This design was run with a modified .lib file in place of the original IHP SG13G2 PDK's. Gate delays, capacitances and power were changed (see the excerpt below), so these are not the results of the original IHP SG13G2. The PDK's .lef, .gds and wire RC files are unchanged.

$ cat src/rtl/reg_list_seq.sv
// reg_list_seq -- register-list transfer sequencer.
//
// On an accepted start, latches a register list and base address, then
// issues one beat per set list bit (lowest index first) with an
// incrementing word address, handshaked by xfer_valid_o/xfer_ready_i.
// A one-cycle done_o pulse follows the last beat (or the start edge
// directly for an empty list).
//
// Optional feature macro: REG_LIST_DESC_EN
//   defined   -> desc_i present; desc_i=1 starts at base-count and
//                writes back base-count (register order still ascending)
//   undefined -> ascending only, no subtractor in the address path
//
// Ports:
//   clk           clock, rising edge
//   rst_n         asynchronous active-low reset
//   start_i       begin a transfer (sampled in IDLE only)
//   list_i        register list, bit n = transfer register n
//   base_i        base address
//   desc_i        descending mode (REG_LIST_DESC_EN only)
//   busy_o        not in IDLE
//   xfer_valid_o  beat presented (RUN only)
//   xfer_ready_i  consumer accepts the beat
//   reg_idx_o     register index of current beat
//   addr_o        word address of current beat
//   last_o        current beat is the final one
//   done_o        one-cycle completion pulse
//   count_o       byte count = popcount(list) * 4
//   wb_addr_o     base-register writeback value
module reg_list_seq #(
  parameter int unsigned LIST_W = 10,
  parameter int unsigned IDX_W  = 4
) (
  input  logic              clk,
  input  logic              rst_n,
  input  logic              start_i,
  input  logic [LIST_W-1:0] list_i,
  input  logic [31:0]       base_i,
`ifdef REG_LIST_DESC_EN
  input  logic              desc_i,
`endif
  output logic              busy_o,
  output logic              xfer_valid_o,
  input  logic              xfer_ready_i,
  output logic [IDX_W-1:0]  reg_idx_o,
  output logic [31:0]       addr_o,
  output logic              last_o,
  output logic              done_o,
  output logic [31:0]       count_o,
  output logic [31:0]       wb_addr_o
);

  typedef enum logic [1:0] {
    S_IDLE = 2'd0,
    S_RUN  = 2'd1,
    S_DONE = 2'd2
  } state_t;

  state_t            r_state;
  state_t            w_state_nxt;
  logic [LIST_W-1:0] r_list;
  logic [31:0]       r_addr;
  logic [31:0]       r_count;
  logic [31:0]       r_wb_addr;

  logic [31:0]       w_count;
  logic [31:0]       w_start_addr;
  logic [31:0]       w_wb_addr;
  logic [LIST_W-1:0] w_low_onehot;
  logic [IDX_W-1:0]  w_low_idx;
  logic [LIST_W-1:0] w_list_rest;
  logic              w_start;
  logic              w_accept;
  logic              w_last;

  // Byte count of the incoming list.
  always_comb begin
    w_count = '0;
    for (int unsigned i = 0; i < LIST_W; i++) begin
      w_count = w_count + {29'd0, list_i[i], 2'b00};
    end
  end

`ifdef REG_LIST_DESC_EN
  logic [31:0] w_low_addr;
  assign w_low_addr   = base_i - w_count;
  assign w_start_addr = desc_i ? w_low_addr : base_i;
  assign w_wb_addr    = desc_i ? w_low_addr : (base_i + w_count);
`else
  assign w_start_addr = base_i;
  assign w_wb_addr    = base_i + w_count;
`endif

  // Lowest set bit of the remaining list. Scanning high-to-low lets the
  // lowest hit overwrite any higher one.
  always_comb begin
    w_low_onehot = '0;
    w_low_idx    = '0;
    for (int unsigned i = LIST_W; i > 0; i--) begin
      if (r_list[i-1]) begin
        w_low_onehot        = '0;
        w_low_onehot[i-1]   = 1'b1;
        w_low_idx           = IDX_W'(i - 1);
      end
    end
  end

  // Clearing the one-hot avoids an r_list-1 subtractor.
  assign w_list_rest = r_list & ~w_low_onehot;
  assign w_start     = (r_state == S_IDLE) && start_i;
  assign w_last      = (r_state == S_RUN) && (w_list_rest == '0);
  assign w_accept    = (r_state == S_RUN) && xfer_ready_i;

  always_comb begin
    w_state_nxt  = r_state;
    busy_o       = 1'b0;
    xfer_valid_o = 1'b0;
    last_o       = 1'b0;
    done_o       = 1'b0;
    reg_idx_o    = w_low_idx;
    addr_o       = r_addr;
    count_o      = r_count;
    wb_addr_o    = r_wb_addr;
    case (r_state)
      S_IDLE: begin
        if (start_i) begin
          w_state_nxt = (list_i != '0) ? S_RUN : S_DONE;
        end
      end
      S_RUN: begin
        busy_o       = 1'b1;
        xfer_valid_o = 1'b1;
        last_o       = w_last;
        if (xfer_ready_i && w_last) begin
          w_state_nxt = S_DONE;
        end
      end
      S_DONE: begin
        busy_o      = 1'b1;
        done_o      = 1'b1;
        w_state_nxt = S_IDLE;
      end
      default: w_state_nxt = S_IDLE;
    endcase
  end

  always_ff @(posedge clk or negedge rst_n) begin
    if (!rst_n) begin
      r_state   <= S_IDLE;
      r_list    <= '0;
      r_addr    <= '0;
      r_count   <= '0;
      r_wb_addr <= '0;
    end else begin
      r_state <= w_state_nxt;
      if (w_start) begin
        r_list    <= list_i;
        r_addr    <= w_start_addr;
        r_count   <= w_count;
        r_wb_addr <= w_wb_addr;
      end else if (w_accept) begin
        r_list <= w_list_rest;
        r_addr <= r_addr + 32'd4;
      end
    end
  end

endmodule

$ cat config.mk
export PLATFORM = ihp-sg13g2
export DESIGN_NAME = reg_list_seq
export DESIGN_NICKNAME = d
export VERILOG_FILES = /design/src/rtl/reg_list_seq.sv
export SDC_FILE = /design/constraint.sdc
export NUM_CORES = 1
export LEC_CHECK = 0
export BUFFER_PORTS_ARGS = -buffer_cell sg13g2_buf_2
export CAP_MARGIN = 20
export CORE_MARGIN = 25
export CORE_UTILIZATION = 55
export CTS_CLUSTER_DIAMETER = 30
export CTS_CLUSTER_SIZE = 5
export DETAILED_ROUTE_END_ITERATION = 7
export LIB_FILES = /design/modified/sg13g2_stdcell_typ_1p20V_25C.lib
export MAX_ROUTING_LAYER = Metal4
export PLACE_DENSITY = 0.93
export SYNTH_ARGS = -nofsm -noshare
export SYNTH_HDL_FRONTEND = slang
export SYNTH_SLANG_ARGS = --single-unit
$ cat constraint.sdc
create_clock -name clk -period 4.3 [get_ports clk]
set_clock_uncertainty 0.2 [all_clocks]
set_input_delay 0.86 -clock clk [delete_from_list [all_inputs] [get_ports clk]]
set_output_delay 0.86 -clock clk [all_outputs]
set_load 0.01 [all_outputs]
$ cat ihp-sg13g2_excerpts/config.mk
# From ihp-sg13g2/config.mk (excerpt)
# A value set with ?= is a default, which the design's own settings replace.
export DONT_USE_CELLS += \
sg13g2_lgcp_1 \
sg13g2_sighold \
sg13g2_slgcp_1 \
sg13g2_dfrbp_2
export IO_PLACER_V ?= Metal2
export IO_PLACER_H ?= Metal3
export MIN_ROUTING_LAYER    ?= Metal2
export MAX_ROUTING_LAYER    ?= Metal5
$ cat ihp-sg13g2_excerpts/tech.lef
# From ihp-sg13g2/lef/sg13g2_tech.lef (excerpt)
LAYER Metal2
  TYPE ROUTING ;
  DIRECTION VERTICAL ;
  PITCH 0.48 ;
  WIDTH 0.20 ;
END Metal2
LAYER Metal3
  TYPE ROUTING ;
  DIRECTION HORIZONTAL ;
  PITCH 0.42 ;
  WIDTH 0.20 ;
END Metal3
LAYER Metal4
  TYPE ROUTING ;
  DIRECTION VERTICAL ;
  PITCH 0.48 ;
  WIDTH 0.20 ;
END Metal4
LAYER Metal5
  TYPE ROUTING ;
  DIRECTION HORIZONTAL ;
  PITCH 0.42 ;
  WIDTH 0.20 ;
END Metal5
# From ihp-sg13g2/lef/sg13g2_stdcell.lef (excerpt)
SITE CoreSite
  CLASS CORE ;
  SIZE 0.48 BY 3.78 ;
END CoreSite
$ cat ihp-sg13g2_excerpts/setRC.tcl
# From ihp-sg13g2/setRC.tcl (excerpt)
# Resistance in kohm and capacitance in pF, per um of wire. Final timing uses extracted values instead.
set_layer_rc -layer Metal2 -resistance 2.53519E-03 -capacitance 1.69121E-04
set_layer_rc -layer Metal3 -resistance 1.54329E-03 -capacitance 1.82832E-04
set_layer_rc -layer Metal4 -resistance 6.31424E-04 -capacitance 1.66454E-04
set_layer_rc -layer Metal5 -resistance 6.84051E-04 -capacitance 8.57431E-05
set_wire_rc -signal -resistance 2.07259E-03 -capacitance 1.73072E-04
set_wire_rc -clock -resistance 2.48603E-03 -capacitance 1.44812E-04
$ cat ihp-sg13g2_excerpts/modified/cells.lib
/* modified .lib (not the original values) */
/* An excerpt, not the whole library; the values are the modified ones that the flow read. It holds,
   for a selection of cell families, the type with the most instances after synthesis (run 1). Some
   cells of the worst setup path after layout (run 1) are included. Delay tables are given for some
   arcs of that path, cut to the rows and columns near its slews and loads. Where several tables fit
   an arc's edges, the slowest sets its delay; tables that set no delay on this path are left out.
   Further tables are examples, with their first few index points only. Everything else is left out.
   */
/* /design/modified/sg13g2_stdcell_typ_1p20V_25C.lib (modified) */
library (sg13g2_stdcell_typ_1p20V_25C) {
  delay_model : table_lookup;
  capacitive_load_unit (1,pf);
  leakage_power_unit : "1pW";
  time_unit : "1ns";
  voltage_unit : "1V";
  nom_voltage : 1.2;
  power_lut_template (POWER_7x7ds1) {
    variable_1 : input_transition_time;
    variable_2 : total_output_net_capacitance;
  }
  lu_table_template (TIMING_DELAY_7x7ds1) {
    variable_1 : input_net_transition;
    variable_2 : total_output_net_capacitance;
  }
  power_lut_template (passive_POWER_7x1ds1) {
    variable_1 : input_transition_time;
  }
  cell (sg13g2_a21oi_1) {
    area : 9.072;
    cell_leakage_power : 148.82;
    pin (Y) {
      direction : "output";
      function : "!((A1*A2)+B1)";
    }
    pin (A1) {
      direction : "input";
      capacitance : 0.00409893;
      rise_capacitance : 0.00406085;
      fall_capacitance : 0.00413701;
    }
    pin (A2) {
      direction : "input";
      capacitance : 0.00414731;
      rise_capacitance : 0.00421032;
      fall_capacitance : 0.0040843;
    }
    pin (B1) {
      direction : "input";
      capacitance : 0.00391447;
      rise_capacitance : 0.00401037;
      fall_capacitance : 0.00381859;
    }
  }
  cell (sg13g2_a221oi_1) {
    area : 14.5152;
    pin (Y) {
      direction : "output";
      function : "!((A1*A2)+(B1*B2)+C1)";
      timing () {
        related_pin : "C1";
        timing_sense : negative_unate;
        timing_type : combinational;
        when : "(!A1 * !A2 * B1 * !B2)";
        cell_rise (TIMING_DELAY_7x7ds1) {
          index_1 ("0.0966, 0.174, 0.3294");
          index_2 ("0.001, 0.0234");
          values ( \
            "0.0856641, 0.249773", \
            "0.10492, 0.280557", \
            "0.13171, 0.339597" \
          );
        }
      }
    }
    pin (A1) {
      direction : "input";
      capacitance : 0.00403451;
      rise_capacitance : 0.0040001;
      fall_capacitance : 0.00406892;
    }
    pin (A2) {
      direction : "input";
      capacitance : 0.00408336;
      rise_capacitance : 0.00414903;
      fall_capacitance : 0.0040177;
    }
    pin (B1) {
      direction : "input";
      capacitance : 0.00397736;
      rise_capacitance : 0.00396605;
      fall_capacitance : 0.00398868;
    }
    pin (B2) {
      direction : "input";
      capacitance : 0.004108;
      rise_capacitance : 0.00419594;
      fall_capacitance : 0.00402008;
    }
    pin (C1) {
      direction : "input";
      capacitance : 0.00388402;
      rise_capacitance : 0.00398938;
      fall_capacitance : 0.00377866;
    }
  }
  cell (sg13g2_and2_1) {
    area : 9.072;
    cell_leakage_power : 149.995;
    pin (X) {
      direction : "output";
      function : "(A*B)";
      timing () {
        related_pin : "A";
        timing_sense : positive_unate;
        timing_type : combinational;
        cell_rise (TIMING_DELAY_7x7ds1) {
          index_1 ("0.0186, 0.0966");
          index_2 ("0.001, 0.0234, 0.039");
          values ( \
            "0.104087, 0.212079, 0.280692", \
            "0.154625, 0.264145, 0.332639" \
          );
        }
      }
    }
    pin (A) {
      direction : "input";
      capacitance : 0.00279682;
      rise_capacitance : 0.00279881;
      fall_capacitance : 0.00279481;
    }
    pin (B) {
      direction : "input";
      capacitance : 0.00278973;
      rise_capacitance : 0.00284845;
      fall_capacitance : 0.00273101;
    }
  }
  cell (sg13g2_buf_1) {
    area : 7.2576;
    cell_leakage_power : 143.412;
    pin (X) {
      direction : "output";
      function : "A";
      timing () {
        related_pin : "A";
        timing_sense : positive_unate;
        timing_type : combinational;
        cell_rise (TIMING_DELAY_7x7ds1) {
          index_1 ("0.174, 0.3294, 0.6408");
          index_2 ("0.039, 0.0648");
          values ( \
            "0.323658, 0.432281", \
            "0.371741, 0.479873", \
            "0.441097, 0.549092" \
          );
        }
      }
    }
    pin (A) {
      direction : "input";
      capacitance : 0.0026029;
      rise_capacitance : 0.00263664;
      fall_capacitance : 0.00256916;
    }
  }
  cell (sg13g2_dfrbpq_1) {
    area : 48.9888;
    cell_leakage_power : 454.359;
    pin (Q) {
      direction : "output";
      function : "IQ";
      timing () {
        related_pin : "CLK";
        timing_sense : non_unate;
        timing_type : rising_edge;
        cell_rise (TIMING_DELAY_7x7ds1) {
          index_1 ("0.0186, 0.0966, 0.174");
          index_2 ("0.001, 0.0234");
          values ( \
            "0.17038, 0.241496", \
            "0.211332, 0.283075", \
            "0.239312, 0.310923" \
          );
        }
      }
    }
    pin (CLK) {
      direction : "input";
      capacitance : 0.00246502;
      rise_capacitance : 0.00264272;
      fall_capacitance : 0.00225769;
      internal_power () {
        rise_power (passive_POWER_7x1ds1) {
          index_1 ("0.0186, 0.0966, 0.174");
          values ( \
            "0.0121515, 0.0117266, 0.0117556" \
          );
        }
      }
    }
    pin (D) {
      direction : "input";
      capacitance : 0.00126346;
      rise_capacitance : 0.00125448;
      fall_capacitance : 0.00127245;
    }
    pin (RESET_B) {
      direction : "input";
      capacitance : 0.00452713;
      rise_capacitance : 0.00453597;
      fall_capacitance : 0.00451976;
    }
    ff (IQ,IQN) {
      clear : "RESET_B'";
      clocked_on : "CLK";
      next_state : "D";
    }
  }
  cell (sg13g2_inv_1) {
    area : 5.4432;
    cell_leakage_power : 47.8824;
    pin (Y) {
      direction : "output";
      function : "!(A)";
      timing () {
        related_pin : "A";
        timing_sense : negative_unate;
        timing_type : combinational;
        cell_rise (TIMING_DELAY_7x7ds1) {
          index_1 ("0.0186, 0.0966");
          index_2 ("0.001, 0.0234, 0.039");
          values ( \
            "0.0213873, 0.0882928, 0.133262", \
            "0.0414267, 0.132474, 0.179236" \
          );
        }
      }
    }
    pin (A) {
      direction : "input";
      capacitance : 0.00275275;
      rise_capacitance : 0.00280243;
      fall_capacitance : 0.00270308;
    }
  }
  cell (sg13g2_mux2_1) {
    area : 18.144;
    cell_leakage_power : 194.608;
    pin (X) {
      direction : "output";
      function : "(!S*A0)+(S*A1)";
    }
    pin (A0) {
      direction : "input";
      capacitance : 0.00358691;
      rise_capacitance : 0.00364168;
      fall_capacitance : 0.00353212;
    }
    pin (A1) {
      direction : "input";
      capacitance : 0.00372115;
      rise_capacitance : 0.0037757;
      fall_capacitance : 0.00366659;
    }
    pin (S) {
      direction : "input";
      capacitance : 0.0065149;
      rise_capacitance : 0.0065746;
      fall_capacitance : 0.0064552;
    }
  }
  cell (sg13g2_mux2_2) {
    area : 19.9584;
    pin (X) {
      direction : "output";
      function : "(!S*A0)+(S*A1)";
      timing () {
        related_pin : "S";
        timing_sense : negative_unate;
        timing_type : combinational;
        when : "(A0 * !A1)";
        cell_fall (TIMING_DELAY_7x7ds1) {
          index_1 ("0.174, 0.3294");
          index_2 ("0.001, 0.0468");
          values ( \
            "0.334813, 0.457511", \
            "0.382615, 0.505243" \
          );
        }
      }
    }
    pin (A0) {
      direction : "input";
      capacitance : 0.00357598;
      rise_capacitance : 0.0036269;
      fall_capacitance : 0.00352505;
    }
    pin (A1) {
      direction : "input";
      capacitance : 0.0037091;
      rise_capacitance : 0.0037602;
      fall_capacitance : 0.003658;
    }
    pin (S) {
      direction : "input";
      capacitance : 0.00650441;
      rise_capacitance : 0.00656429;
      fall_capacitance : 0.00644452;
    }
  }
  cell (sg13g2_nand2_1) {
    area : 7.2576;
    cell_leakage_power : 87.7452;
    pin (Y) {
      direction : "output";
      function : "!(A*B)";
      internal_power () {
        related_pin : "B";
        rise_power (POWER_7x7ds1) {
          index_1 ("0.0186, 0.0966, 0.174");
          index_2 ("0.001, 0.0234");
          values ( \
            "0.00333758, 0.00359002", \
            "0.00307656, 0.0033571", \
            "0.00327562, 0.00325159" \
          );
        }
      }
    }
    pin (A) {
      direction : "input";
      capacitance : 0.00256848;
      rise_capacitance : 0.0026056;
      fall_capacitance : 0.00253136;
    }
    pin (B) {
      direction : "input";
      capacitance : 0.00265053;
      rise_capacitance : 0.00275547;
      fall_capacitance : 0.00254558;
    }
  }
  cell (sg13g2_nand4_1) {
    area : 10.8864;
    pin (Y) {
      direction : "output";
      function : "!(A*B*C*D)";
      timing () {
        related_pin : "C";
        timing_sense : negative_unate;
        timing_type : combinational;
        cell_fall (TIMING_DELAY_7x7ds1) {
          index_1 ("0.0186, 0.0966, 0.174");
          index_2 ("0.001, 0.0234");
          values ( \
            "0.0657275, 0.213405", \
            "0.0870172, 0.238295", \
            "0.101893, 0.259931" \
          );
        }
      }
    }
    pin (A) {
      direction : "input";
      capacitance : 0.00255522;
      rise_capacitance : 0.0025832;
      fall_capacitance : 0.00252723;
    }
    pin (B) {
      direction : "input";
      capacitance : 0.0026792;
      rise_capacitance : 0.00276521;
      fall_capacitance : 0.00259318;
    }
    pin (C) {
      direction : "input";
      capacitance : 0.00269587;
      rise_capacitance : 0.00279319;
      fall_capacitance : 0.00259855;
    }
    pin (D) {
      direction : "input";
      capacitance : 0.00266941;
      rise_capacitance : 0.00277793;
      fall_capacitance : 0.0025609;
    }
  }
  cell (sg13g2_nor2_1) {
    area : 7.2576;
    cell_leakage_power : 90.3866;
    pin (Y) {
      direction : "output";
      function : "!(A+B)";
      timing () {
        related_pin : "A";
        timing_sense : negative_unate;
        timing_type : combinational;
        cell_rise (TIMING_DELAY_7x7ds1) {
          index_1 ("0.0186, 0.0966");
          index_2 ("0.001, 0.0234");
          values ( \
            "0.0339778, 0.140063", \
            "0.0531446, 0.165272" \
          );
        }
      }
    }
    pin (A) {
      direction : "input";
      capacitance : 0.00273661;
      rise_capacitance : 0.00271096;
      fall_capacitance : 0.00276226;
    }
    pin (B) {
      direction : "input";
      capacitance : 0.00262715;
      rise_capacitance : 0.00269349;
      fall_capacitance : 0.00256081;
    }
  }
  cell (sg13g2_o21ai_1) {
    area : 9.072;
    cell_leakage_power : 132.972;
    pin (Y) {
      direction : "output";
      function : "!((A1+A2)*B1)";
      timing () {
        related_pin : "A2";
        timing_sense : negative_unate;
        timing_type : combinational;
        cell_fall (TIMING_DELAY_7x7ds1) {
          index_1 ("0.0966, 0.174, 0.3294");
          index_2 ("0.001, 0.0234");
          values ( \
            "0.0775813, 0.209239", \
            "0.0933364, 0.245088", \
            "0.111974, 0.302819" \
          );
        }
      }
      internal_power () {
        related_pin : "B1";
        rise_power (POWER_7x7ds1) {
          index_1 ("0.0186, 0.0966");
          index_2 ("0.001, 0.0234");
          values ( \
            "0.00264099, 0.00344187", \
            "0.00240182, 0.0030738" \
          );
        }
      }
    }
    pin (A1) {
      direction : "input";
      capacitance : 0.00333783;
      rise_capacitance : 0.00342954;
      fall_capacitance : 0.00324613;
    }
    pin (A2) {
      direction : "input";
      capacitance : 0.00330719;
      rise_capacitance : 0.00349226;
      fall_capacitance : 0.00312212;
    }
    pin (B1) {
      direction : "input";
      capacitance : 0.00317753;
      rise_capacitance : 0.00326662;
      fall_capacitance : 0.00308844;
    }
  }
  cell (sg13g2_or3_1) {
    area : 12.7008;
    pin (X) {
      direction : "output";
      function : "(A+B+C)";
      timing () {
        related_pin : "B";
        timing_sense : positive_unate;
        timing_type : combinational;
        cell_rise (TIMING_DELAY_7x7ds1) {
          index_1 ("0.0186, 0.0966, 0.174, 0.3294");
          index_2 ("0.001, 0.0234");
          values ( \
            "0.0625596, 0.12994", \
            "0.101853, 0.169863", \
            "0.127791, 0.197093", \
            "0.165496, 0.237155" \
          );
        }
      }
    }
    pin (A) {
      direction : "input";
      capacitance : 0.00236075;
      rise_capacitance : 0.00237038;
      fall_capacitance : 0.00235113;
    }
    pin (B) {
      direction : "input";
      capacitance : 0.00230014;
      rise_capacitance : 0.00233359;
      fall_capacitance : 0.0022667;
    }
    pin (C) {
      direction : "input";
      capacitance : 0.0021868;
      rise_capacitance : 0.00227444;
      fall_capacitance : 0.00209917;
    }
  }
  cell (sg13g2_or4_1) {
    area : 14.5152;
    cell_leakage_power : 105.493;
    pin (X) {
      direction : "output";
      function : "(A+B+C+D)";
    }
    pin (A) {
      direction : "input";
      capacitance : 0.00235494;
      rise_capacitance : 0.00236693;
      fall_capacitance : 0.00234296;
    }
    pin (B) {
      direction : "input";
      capacitance : 0.00227241;
      rise_capacitance : 0.00230435;
      fall_capacitance : 0.00224047;
    }
    pin (C) {
      direction : "input";
      capacitance : 0.00224259;
      rise_capacitance : 0.00228899;
      fall_capacitance : 0.00219621;
    }
    pin (D) {
      direction : "input";
      capacitance : 0.00216788;
      rise_capacitance : 0.00226278;
      fall_capacitance : 0.00207299;
    }
  }
  cell (sg13g2_tielo) {
    area : 7.2576;
    cell_leakage_power : 50.9062;
    pin (L_LO) {
      direction : "output";
      function : "0";
    }
  }
  cell (sg13g2_xnor2_1) {
    area : 14.5152;
    cell_leakage_power : 220.087;
    pin (Y) {
      direction : "output";
      function : "!(A^B)";
      timing () {
        related_pin : "A";
        timing_sense : non_unate;
        timing_type : combinational;
        cell_rise (TIMING_DELAY_7x7ds1) {
          index_1 ("0.0186, 0.0966, 0.174");
          index_2 ("0.001, 0.0234, 0.039");
          values ( \
            "0.0478686, 0.164045, 0.243185", \
            "0.0721053, 0.192353, 0.271814", \
            "0.0871615, 0.216803, 0.29695" \
          );
        }
      }
    }
    pin (A) {
      direction : "input";
      capacitance : 0.00747698;
      rise_capacitance : 0.00752112;
      fall_capacitance : 0.00743284;
    }
    pin (B) {
      direction : "input";
      capacitance : 0.00676745;
      rise_capacitance : 0.00679578;
      fall_capacitance : 0.00673912;
    }
  }
}
# results with the modified .lib
The excerpt's cells in the synthesized netlist (run 1) --
Cells by type:
- dfrbpq_1 | count 80, area 3919.1 µm²
- o21ai_1 | count 77, area 698.5 µm²
- nand2_1 | count 69, area 500.8 µm²
- buf_1 | count 57, area 413.7 µm²
- nor2_1 | count 52, area 377.4 µm²
- inv_1 | count 39, area 212.3 µm²
- a21oi_1 | count 37, area 335.7 µm²
- and2_1 | count 31, area 281.2 µm²
- nand4_1 | count 19, area 206.8 µm²
- xnor2_1 | count 17, area 246.8 µm²
- a221oi_1 | count 12, area 174.2 µm²
- mux2_1 | count 8, area 145.2 µm²
- or4_1 | count 8, area 116.1 µm²
- mux2_2 | count 1, area 20.0 µm²
- or3_1 | count 1, area 12.7 µm²
- tielo | count 1, area 7.3 µm²
- types not in the excerpt (17) | count 178, area 1943.9 µm²
- total | count 687, area 9611.6 µm²

Worst setup path after layout (run 1), arc by arc --
Extracted parasitics: loads include the wires, and delays are computed at the effective capacitance, not at the whole load.
Launch: path type input to register, input arrival 0.8600 ns
Arc by arc:
- buf_2 | arc A->X, edge in and out rise->rise, wire delay to the input 0.0001 ns, slew at the input 0.0001 ns, load capacitance 0.0219 pF, cell delay 0.1192 ns
- xnor2_1 | arc A->Y, edge in and out rise->rise, wire delay to the input 0.0002 ns, slew at the input 0.0810 ns, load capacitance 0.0163 pF, cell delay 0.1485 ns
- xnor2_1 | arc B->Y, edge in and out rise->rise, wire delay to the input 0.0001 ns, slew at the input 0.1429 ns, load capacitance 0.0172 pF, cell delay 0.1716 ns
- xnor2_1 | arc A->Y, edge in and out rise->rise, wire delay to the input 0.0002 ns, slew at the input 0.1566 ns, load capacitance 0.0297 pF, cell delay 0.2434 ns
- mux2_2 | arc S->X, edge in and out rise->fall, wire delay to the input 0.0003 ns, slew at the input 0.2365 ns, load capacitance 0.0274 pF, cell delay 0.4246 ns
- a221oi_1 | arc C1->Y, edge in and out fall->rise, wire delay to the input 0.0003 ns, slew at the input 0.1150 ns, load capacitance 0.0046 pF, cell delay 0.1172 ns
- or3_1 | arc B->X, edge in and out rise->rise, wire delay to the input 0.0000 ns, slew at the input 0.1226 ns, load capacitance 0.0195 pF, cell delay 0.1669 ns
- nand4_1 | arc C->Y, edge in and out rise->fall, wire delay to the input 0.0002 ns, slew at the input 0.0888 ns, load capacitance 0.0100 pF, cell delay 0.1454 ns
- a22oi_1 | arc A1->Y, edge in and out fall->rise, wire delay to the input 0.0001 ns, slew at the input 0.1267 ns, load capacitance 0.0343 pF, cell delay 0.2810 ns
- a21o_1 | arc A1->X, edge in and out rise->rise, wire delay to the input 0.0007 ns, slew at the input 0.3004 ns, load capacitance 0.0466 pF, cell delay 0.2974 ns
- buf_1 | arc A->X, edge in and out rise->rise, wire delay to the input 0.0021 ns, slew at the input 0.1891 ns, load capacitance 0.0393 pF, cell delay 0.3294 ns
- o21ai_1 | arc A2->Y, edge in and out rise->fall, wire delay to the input 0.0001 ns, slew at the input 0.2501 ns, load capacitance 0.0049 pF, cell delay 0.1320 ns
- nand3_1 | arc B->Y, edge in and out fall->rise, wire delay to the input 0.0000 ns, slew at the input 0.0914 ns, load capacitance 0.0034 pF, cell delay 0.0526 ns
End of the path: data arrival time 3.4938 ns, data required time 4.5364 ns, path slack 1.0426 ns

# results with the modified .lib
==> results by group, run 1 <==
Status
  – Status: finished, violations left
  – Failing checks: max-fanout violations

Yosys
  – Xor/xnor share of the synthesized area: under 10%
  – Cell area after synthesis: 9610 sq um
  – Gate Count Post-Synth: 687
  – Synth cell types: 33
  – Post-synthesis area per instance: 14.0 sq um
  – Seq cells post-synth: 80
  – Sequential share of the synthesized area: 40.8%
  – Simple-Gate Fraction of Synth Area: between 20% and 30%
  – Largest family of logic cells by synthesized area: simple AND/OR/NAND/NOR gates
  – Mux contribution to synthesized area: 1.72%
  – YS warnings: 1
  – Compound-Gate Fraction of Synth Area: 18.4%

Clock network
  – CTS H-tree depth: 4
  – Clk buf depth: 2
  – Number of gates resized after cts: 0
  – Worst-Skew Late Latency: approximately 0.56 ns
  – CTS tree: built
  – Setup bufs post-CTS: 0
  – Clk pin slew, worst setup/hold paths: 0.06 ns
  – Post-CTS Hold Buffers: 0
  – Root buffer cell: buf_4
  – Clock net sink count: 80
  – CTS Buf Count: 17

Worst setup path
  – Crit end category: register
  – Critical path data arrival time: ~3.5 ns
  – Crit Path Class: input pin to register
  – CP peak stage delay: 0.42 ns
  – Setup crit start kind: input pin
  – Critical path's slowest cell: mux2_2
  – WP data required: 4.54 ns
  – CP cell instances: buf_2 > xnor2_1 > xnor2_1 > xnor2_1 > mux2_2 > a221oi_1 > or3_1 > nand4_1 > a22oi_1 > a21o_1 > buf_1 > o21ai_1 > nand3_1
  – CP Buf/Inv Count: 2
  – Worst path depth: 13
  – Critical path fanouts, max: 8
  – Critical path's top delay family: compound AO/OA/AOI/OAI gates
  – Critical Path Most Common Cell: xnor2_1
  – Worst r2r path cells: 11

Layout
  – Register area: 3920 sq um
  – Multi-input logic area: 4820 sq um
  – Fill cells: 879
  – Final-stage net count: between 800 and 900
  – Commonest cells after routing, fill and taps aside: buf_2 (122), dfrbpq_1 (80), o21ai_1 (77)
  – Diodes inserted: 0
  – Layout cell share with drive strength beyond 1: 17.1%
  – Layout area overhead: 14.5%
  – Most common cell after layout, fill and taps aside: buf_2

GRT
  – Vias in the first global route: 5284
  – Global-route wire length before repair: 35.0 mm
  – Initial antenna violation count: 0
  – Overall Global Routing Usage: 12.5%
  – Grt total ovfl: 0
  – Largest net degree at the start of global routing: 17

Power and ir drop
  – Pwr dens: approximately 330 nW/um^2
  – Clock power frac: between 10% and 20%
  – Int Power: ~2.6 mW
  – Peak VDD IR: 4.47 mV
  – Switch share: 30.0%
  – Sequential share of power: 50.9%
  – Logic pwr share: 36.6%
  – Net Sw Power: 1.10 mW
  – Leakage power: 408 nW

Die
  – DIE AREA: 33200 sq um
  – Ports: 150
  – Die H: approximately 180 um
  – Num rows: 34
  – Well-tap cell count: 0
  – Initial Utilization: 56.9%
  – Die width: 182 um
  – Core outline area: 16900 sq um

Drt
  – DRT antenna net count: 0
  – Routed vias: 5293
  – WL Metal4: approximately 1.2 mm
  – Initial DRC count: 381
  – Routed wire per std cell: 27.2 um
  – Drt pass-1 iters: 5
  – Final WL: between 20 and 25 mm
  – Vias/cell: 6.38
  – WL Metal2: 11.1 mm
  – Drt drc: 0
  – WL Metal3: 10.2 mm

STA
  – RSZ-0062 raised after global routing: false
  – Setup Viol. Count Final: 0
  – Tcrit/Tclk final: 75.8%
  – Slew Viols, Final: 0
  – Fmax: 307 MHz
  – Worst hold margin: 0.108 ns
  – Slew at the pin closest to its max-slew limit: approximately 0.36 ns
  – Final Hold Fails: 0
  – Max-fanout violation count: 1
  – Final Critical Period: 3.26 ns
  – Slew HR: a little under nine tenths
  – TNS Setup: 0 ns

Placed design
  – Gp weighted congestion: 0.692
  – Detailed placement HPWL: 18.4 mm
  – IO Port Bufs: roughly 120

Hold path
  – Hold path depth: 2
  – HP Class: register to register

Run
  – Max-cap violations: 0
## state kept, by name, summed over array words and instances (netlist names)
register   cells
addr_o        32
count_o        4
r_list        10
r_state        2
wb_addr_o     32
## synth_stat cells
cell / n / share of area (%)
buf_2: 8 / 0.76
nor2_1: 52 / 3.9
buf_4: 2 / 0.30
mux2_2: 1 / 0.21
or4_1: 8 / 1.2
and4_1: 4 / 0.60
mux2_1: 8 / 1.5
buf_8: 4 / 0.98
xor2_1: 7 / 1.1
nand3_1: 55 / 5.2
nor2b_1: 10 / 0.94
a21oi_2: 1 / 0.15
or3_1: 1 / 0.13
xnor2_1: 17 / 2.6
o21ai_1: 77 / 7.3
a22oi_1: 29 / 3.3
inv_1: 39 / 2.2
nand3b_1: 6 / 0.79
and2_1: 31 / 2.9
and3_1: 5 / 0.66
and2_2: 1 / 0.11
a221oi_1: 12 / 1.8
nand4_1: 19 / 2.2
buf_1: 57 / 4.3
tielo: 1 / 0.076
nor3_1: 17 / 1.6
buf_16: 1 / 0.47
nand2b_1: 3 / 0.28
or2_1: 7 / 0.66
a21o_1: 18 / 2.4
dfrbpq_1: 80 / 41
a21oi_1: 37 / 3.5
nand2_1: 69 / 5.2
## final timing paths
check,start,to,slack [ns]
hold reg to reg,wb_addr_o[17],wb_addr_o[17],0.11
max in group asynchronous,rst_n,wb_addr_o[17],2.31
hold / removal,wb_addr_o[17],wb_addr_o[17],0.11
min in group asynchronous,rst_n,r_list[4],0.41
setup reg to reg,addr_o[2],addr_o[31],1.36
setup / recovery,list_i[3],wb_addr_o[21],1.04
## power by group through the flow
stage               combinational [mW]  clock (mW)  sequential [mW]
floorplan                        0.800           0             1.88
global placement                  1.31           0             1.87
detailed placement                1.34           0             1.88
CTS                               1.35       0.467             1.86
global route                      1.48       0.495             1.89
finish                            1.34       0.460             1.86
## through the flow
step / cell area, sq um / worst slack, ns / total power [mW] / utilization (%) / cells
global placement: 10600 / 0.639 / 3.18 / 62.8 / 813
detailed placement: 10600 / 0.522 / 3.22 / 62.8 / 813
global route: 11000 / 0.880 / 3.87 / 65.1 / 830
CTS: 11000 / 1.11 / 3.68 / 65.1 / 830
finish: 11000 / 1.04 / 3.66 / 65.1 / 830
floorplan: 9810 / 0.957 / 2.68 / - / 714
## worst register-to-register path, delay by kind of cell (launching register included)
family	cells	stage delay [ns]
AOI/OAI and AO/OA	1	0.10
DFF	1	0.33
and+or+nand+nor	9	2.03
muxes	1	0.18
## routing by layer
metal	part of all wire, %	GRT usage [%]
Metal4	5.4	0.657
Metal5	0	-
Metal2	49	22.1
Metal3	45	14.3
## kinds of logic (layout without fill, tap and decap cells)
family / Yosys count / after routing
other: 1 / 28
AND/OR/NAND/NOR: 288 / 288
buffers and inverters: 111 / 227
flip-flops: 80 / 80
AO/OA/AOI/OAI: 174 / 174
multiplexers: 9 / 9
XOR/XNOR: 24 / 24
## area by class of cell
class	count	share of cell area [%]
Timing Repair Buffer	171	13.3
Clock buffer	17	3.56
Sequential cell	80	35.6
Inverter	39	1.93
Multi-Input combinational cell	495	43.8
Tie cell	28	1.85
No activity file was read; power rests on OpenSTA's default activity.
==> inputs of run 2 (changes only) <==
--- a/config.mk
+++ b/config.mk
@@ -8,13 +8,13 @@
 export BUFFER_PORTS_ARGS = -buffer_cell sg13g2_buf_2
 export CAP_MARGIN = 20
 export CORE_MARGIN = 25
-export CORE_UTILIZATION = 55
+export CORE_UTILIZATION = 50
 export CTS_CLUSTER_DIAMETER = 30
 export CTS_CLUSTER_SIZE = 5
 export DETAILED_ROUTE_END_ITERATION = 7
 export LIB_FILES = /design/modified/sg13g2_stdcell_typ_1p20V_25C.lib
 export MAX_ROUTING_LAYER = Metal4
-export PLACE_DENSITY = 0.93
+export PLACE_DENSITY = 0.89
 export SYNTH_ARGS = -nofsm -noshare
 export SYNTH_HDL_FRONTEND = slang
 export SYNTH_SLANG_ARGS = --single-unit
==> constraint.sdc (replaced) <==
create_clock -name clk -period 2.8 [get_ports clk]
set_clock_uncertainty 0.2 [all_clocks]
set_input_delay 0.56 -clock clk [delete_from_list [all_inputs] [get_ports clk]]
set_output_delay 0.56 -clock clk [all_outputs]
set_load 0.01 [all_outputs]
# results with the modified .lib
==> run 2 against run 1 <==
Against the previous run:
- the run still ends with max-fanout violations unresolved
- sequential cell count did not move
- critical path depth fell by 4
- combinational power rose by 66%
- setup slack got worse by 0.91 ns
- sequential power rose by 53%
- sequential share of layout area fell by 2.1 points
- via count rose by 6.2%
- first-iteration DRC count rose by 26%
- die area rose by 7.2%
- clock power rose by 57%
- critical path type is now register to output pin
==> results by group, run 2 (synthesis results as in run 1) <==
Clock network
  – Worst-Skew Late Latency: 0.57 ns (about the same)
  – CTS H-tree depth: 4 (unchanged)
  – CTS Buf Count: 17 (unchanged)
  – Clk buf depth: 2 (unchanged)
  – Clock net sink count: 80 (unchanged)
  – Clk pin slew, worst setup/hold paths: 0.06 ns (about the same)
  – CTS tree: built
  – Root buffer cell: buf_4

STA
  – TNS Setup: 0 ns (unchanged)
  – Final Critical Period: between 2 and 3 ns
  – Slew HR: 85.3% (-0.50 points)
  – Fmax: 375 MHz
  – Final Hold Fails: 0 (unchanged)
  – Slew Viols, Final: 0 (unchanged)
  – Setup Viol. Count Final: 0 (unchanged)
  – Max-fanout violation count: 1 (unchanged)
  – Tcrit/Tclk final: 95.3%
  – Setup ws final: 0.130 ns (-0.912 ns)
  – Slew at the pin closest to its max-slew limit: 0.368 ns (+0.0126 ns)

Worst setup path
  – Critical path fanouts, max: 5 (-3)
  – Setup crit start kind: register
  – Crit Path Class: register to output pin
  – WP data required: 2.04 ns (-2.50 ns)
  – Critical path data arrival time: 1.91 ns (-1.58 ns)
  – Crit end category: output pin

Drt
  – Routed wire per std cell: 26.7 um (-1.9%)
  – Vias/cell: 6.20 (-2.8%)
  – Routed vias: 5620 (+6.2%)
  – WL Metal2: 12.8 mm (+15%)
  – DRT antenna net count: 0 (unchanged)
  – Drt pass-1 iters: 4 (-1)
  – Drt drc: 0 (unchanged)
  – WL Metal4: 1.16 mm (-3.6%)
  – Final WL: 24.2 mm (+7.3%)
  – WL Metal3: 10.3 mm (+0.33%)
  – Initial DRC count: 479 (+26%)

GRT
  – Metal3 Track Usage GR: 13.6% (-0.66 points)
  – Overall Global Routing Usage: 12.4% (-0.10 points)
  – Grt total ovfl: 0 (unchanged)
  – Vias in the first global route: 5456 (+3.3%)
  – Grt Metal2 use: 23.0% (+0.89 points)
  – GR peak layer: Metal2
  – Metal4 Usage GRT: 0.284% (-0.37 points)
  – Largest net degree at the start of global routing: 17 (unchanged)
  – Initial antenna violation count: 0 (unchanged)
  – Global-route wire length before repair: 37.1 mm (+5.9%)

Placed design
  – Detailed placement HPWL: 19.6 mm (+6.3%)
  – Gp weighted congestion: 0.653 (-5.6%)
  – IO Port Bufs: 121 (unchanged)
  – Place WS: -0.387 ns (-0.909 ns)

Hold path
  – HP Class: input pin to register

Die
  – Well-tap cell count: 0 (unchanged)
  – Core outline area: 18700 sq um (+11%)
  – Die H: 189 um (+3.5%)
  – Initial Utilization: 51.3% (-5.6 points)
  – Num rows: 36 (+5.9%)
  – Ports: 150 (unchanged)
  – Die width: 189 um (+3.5%)
  – DIE AREA: 35600 sq um (+7.2%)

Status
  – Failing checks: max-fanout violations
  – Status: finished, violations left

Layout
  – Diodes inserted: 0 (unchanged)
  – Layout cell share with drive strength beyond 1: 18.7% (+1.6 points)
  – Most common cell after layout, fill and taps aside: buf_2
  – Layout area overhead: 21.8%
  – Commonest cells after routing, fill and taps aside: buf_2 (129), buf_1 (112), o21ai_1 (77)
  – Final-stage net count: 955 (+8.8%)

Run
  – Max-cap violations: 0 (unchanged)

Power and ir drop
  – Peak VDD IR: 10.2 mV (+130%)
  – Leakage power: 480 nW (+18%)
  – Pwr dens: 494 nW/um^2 (+49%)
  – Total power: 5.79 mW (+58%)
[run 2: cell count changes in the layout (fill, tap and decap cells not counted), sizes merged]
cell	delta
dlygate4sd3	+1
buf	+76
[run 2: repair_timing]
action | 4_1_cts | 5_1_grt
resized for setup | 8 | 8
setup buffers | 1 | 9
pin swaps | 1 | 5
endpoints found under the setup margin | 1 | 6
hold endpoints to repair | 1 | 0
hold buffers | 1 | 0
[run 2: report_power, final]
group | total [mW] | switching [mW] | internal, mW
Sequential | 2.84 | 0.307 | 2.54
Clock | 0.720 | 0.289 | 0.430
Combinational | 2.22 | 1.16 | 1.07
Total | 5.79 | 1.75 | 4.03
[run 2: worst max-delay path: stages, from the launching register on]
cell and delay, ns:
dfrbpq_2 0.25, nor2_2 0.07, nand2_2 0.07, nor2_2 0.08
nand2_2 0.07, nor2_2 0.07, a21oi_1 0.07, o21ai_1 0.11
and4_2 0.38, buf_8 0.17
[run 2: final cells by class]
| class | instances | area, sq um |
|---|---|---|
| fill | 1012 | 7040 |
| timing repair buffer | 248 | 2120 |
| clock buffer | 17 | 392 |
| tie | 28 | 203 |
| sequential | 80 | 3930 |
| inverter | 39 | 212 |
| multi-input combinational | 495 | 4850 |
[run 2: stage by stage]
step	utilization, %	instance area, sq um	hold slack, ns	cells
finish	62.4	11700	0.0367	907
global placement	59.6	11200	0.0897	879
global route	62.4	11700	0.00774	907
floorplan	-	9840	0.104	714
CTS	62.0	11600	0.00756	898
detailed placement	59.6	11200	0.0955	879
[run 2: layer usage]
layer	part of all wire, %	up-vias
Metal5	0	-
Metal4	4.8	0
Metal3	42	191
Metal2	53	2575
Metal1	-	2854
[run 2: path summary, 6_finish.rpt]
path                                from            end  slack, ns  cells past startpoint
min reg2reg                wb_addr_o[15]  wb_addr_o[15]       0.11                      2
max reg2reg                    addr_o[4]     addr_o[29]       0.24                     11
max                            r_list[1]         last_o       0.13                      9
min in group asynchronous          rst_n      r_list[2]       0.14                      1
min                           base_i[13]     addr_o[13]       0.04                      3
max in group asynchronous          rst_n     addr_o[22]       1.52                      3
==> inputs of run 3 (changes only) <==
--- a/config.mk
+++ b/config.mk
@@ -8,13 +8,14 @@
 export BUFFER_PORTS_ARGS = -buffer_cell sg13g2_buf_2
 export CAP_MARGIN = 20
 export CORE_MARGIN = 25
-export CORE_UTILIZATION = 50
+export CORE_UTILIZATION = 45
+export CTS_BUF_LIST = sg13g2_buf_2
 export CTS_CLUSTER_DIAMETER = 30
 export CTS_CLUSTER_SIZE = 5
 export DETAILED_ROUTE_END_ITERATION = 7
 export LIB_FILES = /design/modified/sg13g2_stdcell_typ_1p20V_25C.lib
 export MAX_ROUTING_LAYER = Metal4
-export PLACE_DENSITY = 0.89
+export PLACE_DENSITY = 0.82
 export SYNTH_ARGS = -nofsm -noshare
 export SYNTH_HDL_FRONTEND = slang
 export SYNTH_SLANG_ARGS = --single-unit
# results with the modified .lib
==> run 3 against run 2 <==
Against the previous run:
- the run still ends with max-fanout violations unresolved
- critical endpoint unchanged
- largest power group unchanged
- critical path depth unchanged
- wire length about the same
- total power decreased by 7.0%
- highest routed layer unchanged
- worst hold slack improved by 0.050 ns
==> results by group, run 3 (synthesis results as in run 1) <==
STA
  – Setup Viol. Count Final: 0 (unchanged)
  – Worst hold margin: 0.0864 ns (+0.0497 ns)
  – Fmax: 378 MHz (+1.0%)
  – RSZ-0062 raised after global routing: true
  – Slew HR: 85.8% (+0.51 points)
  – Slew Viols, Final: 0 (unchanged)
  – Max-fanout violation count: 1 (unchanged)
  – Tcrit/Tclk final: 94.4% (-0.97 points)
  – Final Hold Fails: 0 (unchanged)
  – Slew at the pin closest to its max-slew limit: 0.355 ns (-0.0128 ns)
  – Final Critical Period: 2.64 ns (-0.0272 ns)

Run
  – Max-cap violations: 0 (unchanged)

Die
  – Core outline area: 20900 sq um (+11%)
  – Initial Utilization: 46.0% (-5.3 points)
  – Num rows: 38 (+5.6%)
  – Well-tap cell count: 0 (unchanged)
  – Die H: 196 um (+4.0%)
  – Ports: 150 (unchanged)
  – DIE AREA: 38500 sq um (+8.1%)
  – Die width: 196 um (+4.0%)

GRT
  – Overall Global Routing Usage: 11.3% (-1.1 points)
  – Largest net degree at the start of global routing: 17 (unchanged)
  – Initial antenna violation count: 0 (unchanged)
  – Vias in the first global route: 5525 (+1.3%)
  – Global-route wire length before repair: 36.5 mm (-1.5%)
  – Grt total ovfl: 0 (unchanged)

Layout
  – Diodes inserted: 0 (unchanged)
  – Layout cell share with drive strength beyond 1: 18.2% (-0.51 points)
  – Final-stage net count: 975 (+2.1%)
  – Commonest cells after routing, fill and taps aside: buf_2 (150), buf_1 (124), o21ai_1 (77)
  – Cell area after layout: 11600 sq um (-0.65%)
  – Fill cells: 1207 (+19%)
  – Most common cell after layout, fill and taps aside: buf_2
  – Final core occ: 55.7% (-6.8 points)
  – Multi-input logic area: 4840 sq um (-0.15%)
  – Register area: 3930 sq um (about the same)
  – Layout area overhead: 21.0%

Drt
  – Vias/cell: 6.01 (-3.0%)
  – Routed wire per std cell: 26.1 um (-2.1%)
  – Drt drc: 0 (unchanged)
  – Initial DRC count: 331 (-31%)
  – WL Metal3: 11.0 mm (+6.8%)
  – Final WL: 24.2 mm (about the same)
  – WL Metal4: 859 um (-26%)
  – Drt pass-1 iters: 4 (unchanged)
  – Routed vias: 5571 (-0.87%)
  – WL Metal2: 12.4 mm (-3.0%)
  – DRT antenna net count: 0 (unchanged)

Status
  – Failing checks: max-fanout violations
  – Status: finished, violations left

Hold path
  – Hold path depth: 3 (unchanged)
  – Hold Path Sink: addr_o[3]
  – HP Class: input pin to register
  – Hold Path Origin: start_i

Power and ir drop
  – Peak VDD IR: 8.69 mV (-15%)
  – Leakage power: 589 nW (+23%)
  – Clock power frac: 6.5% (-5.9 points)
  – Net Sw Power: 1.69 mW (-3.5%)
  – Int Power: 3.69 mW (-8.6%)
  – Pwr dens: 463 nW/um^2 (-6.4%)
  – Switch share: 31.5% (+1.1 points)
  – Logic pwr share: 40.9% (+2.5 points)
  – Sequential share of power: 52.5% (+3.4 points)

Clock network
  – Clk pin slew, worst setup/hold paths: 0.11 ns (+0.05 ns)
  – Clock net sink count: 80 (unchanged)
  – Worst-Skew Late Latency: 0.55 ns (-0.02 ns)
  – Clk buf depth: 2 (unchanged)
  – CTS Buf Count: 17 (unchanged)
  – CTS tree: built
  – Root buffer cell: buf_2
  – CTS H-tree depth: 4 (unchanged)

Worst setup path
  – WP data required: 2.04 ns (about the same)
  – Crit Path Class: register to output pin
  – R2R setup slack: 0.19 ns (-0.05 ns)
  – Setup crit start kind: register
  – Reg2reg end: addr_o[31]
  – Worst r2r path cells: 11 (unchanged)
  – Crit end category: output pin
  – Critical path fanouts, max: 5 (unchanged)
  – R2R Path Start: addr_o[4]
  – Critical path data arrival time: 1.88 ns (-0.03 ns)

Placed design
  – Post-Place Cell Area: 11200 sq um (+0.41%)
  – Gp weighted congestion: 0.679 (+4.0%)
  – IO Port Bufs: 121 (unchanged)
  – Detailed placement HPWL: 19.8 mm (+1.1%)
-- run 3: metal layers --
layer,vias up,share of wire (%),global-route usage (%)
Metal1,2888,-,-
Metal2,2533,51,19.9
Metal3,150,45,13.3
Metal4,0,3.6,0.194
Metal5,-,0,-
-- run 3: area by class of cell --
type | instances | share of cell area (%)
timing repair buffer | 268 | 19.7
multi-input combinational | 495 | 41.6
tie | 28 | 1.75
inverter | 39 | 1.83
sequential | 80 | 33.8
clock buffer | 17 | 1.33
-- run 3: power groups by stage --
stage / sequential [mW] / combinational (mW) / clock (mW)
3_5_place_dp: 2.87 / 2.14 / 0
2_1_floorplan: 2.89 / 1.23 / 0
6_report: 2.83 / 2.20 / 0.351
5_1_grt: 2.88 / 2.42 / 0.404
4_1_cts: 2.83 / 2.16 / 0.362
3_3_place_gp: 2.85 / 2.11 / 0
-- run 3: what timing repair did --
item | 4_1_cts | 5_1_grt
endpoints found under the hold margin | 2 | 6
pin swaps | 1 | 2
hold buffers | 2 | 6
setup buffers | 1 | 12
setup endpoints to repair | 1 | 4
gates resized for setup | 5 | 8
-- run 3: metrics by stage --
| stage | setup TNS (ns) | power (mW) | setup slack (ns) | instances |
|---|---|---|---|---|
| finish | 0 | 5.38 | 0.158 | 927 |
| global route | -0.0160 | 5.71 | -0.0160 | 927 |
| CTS | 0 | 5.36 | 0.00346 | 909 |
| detailed placement | -7.28 | 5.02 | -0.336 | 889 |
| global placement | -5.83 | 4.96 | -0.260 | 889 |
| floorplan | -4.01 | 4.13 | -0.231 | 714 |
-- run 3: worst max-delay path by stage --
| stage | from | end | slack [ns] | cells after the start |
|---|---|---|---|---|
| after floorplan | list_i[2] | wb_addr_o[29] | -0.23 | 16 |
| after global placement | list_i[3] | wb_addr_o[15] | -0.26 | 14 |
| after detailed placement | list_i[3] | wb_addr_o[22] | -0.34 | 15 |
| after CTS | r_list[1] | last_o | 0.003 | 9 |
| after global routing | r_list[2] | last_o | -0.02 | 9 |
| final | r_list[2] | last_o | 0.16 | 9 |
-- run 3: worst max-delay path, cell delays in order, from the launching register on --
cell and delay, ns:
dfrbpq_2 0.26, nor2_2 0.08, nand2_2 0.08, nor2_2 0.07
nand2_2 0.07, nor2_2 0.07, a21oi_1 0.07, o21ai_1 0.12
and4_1 0.32, buf_2 0.19
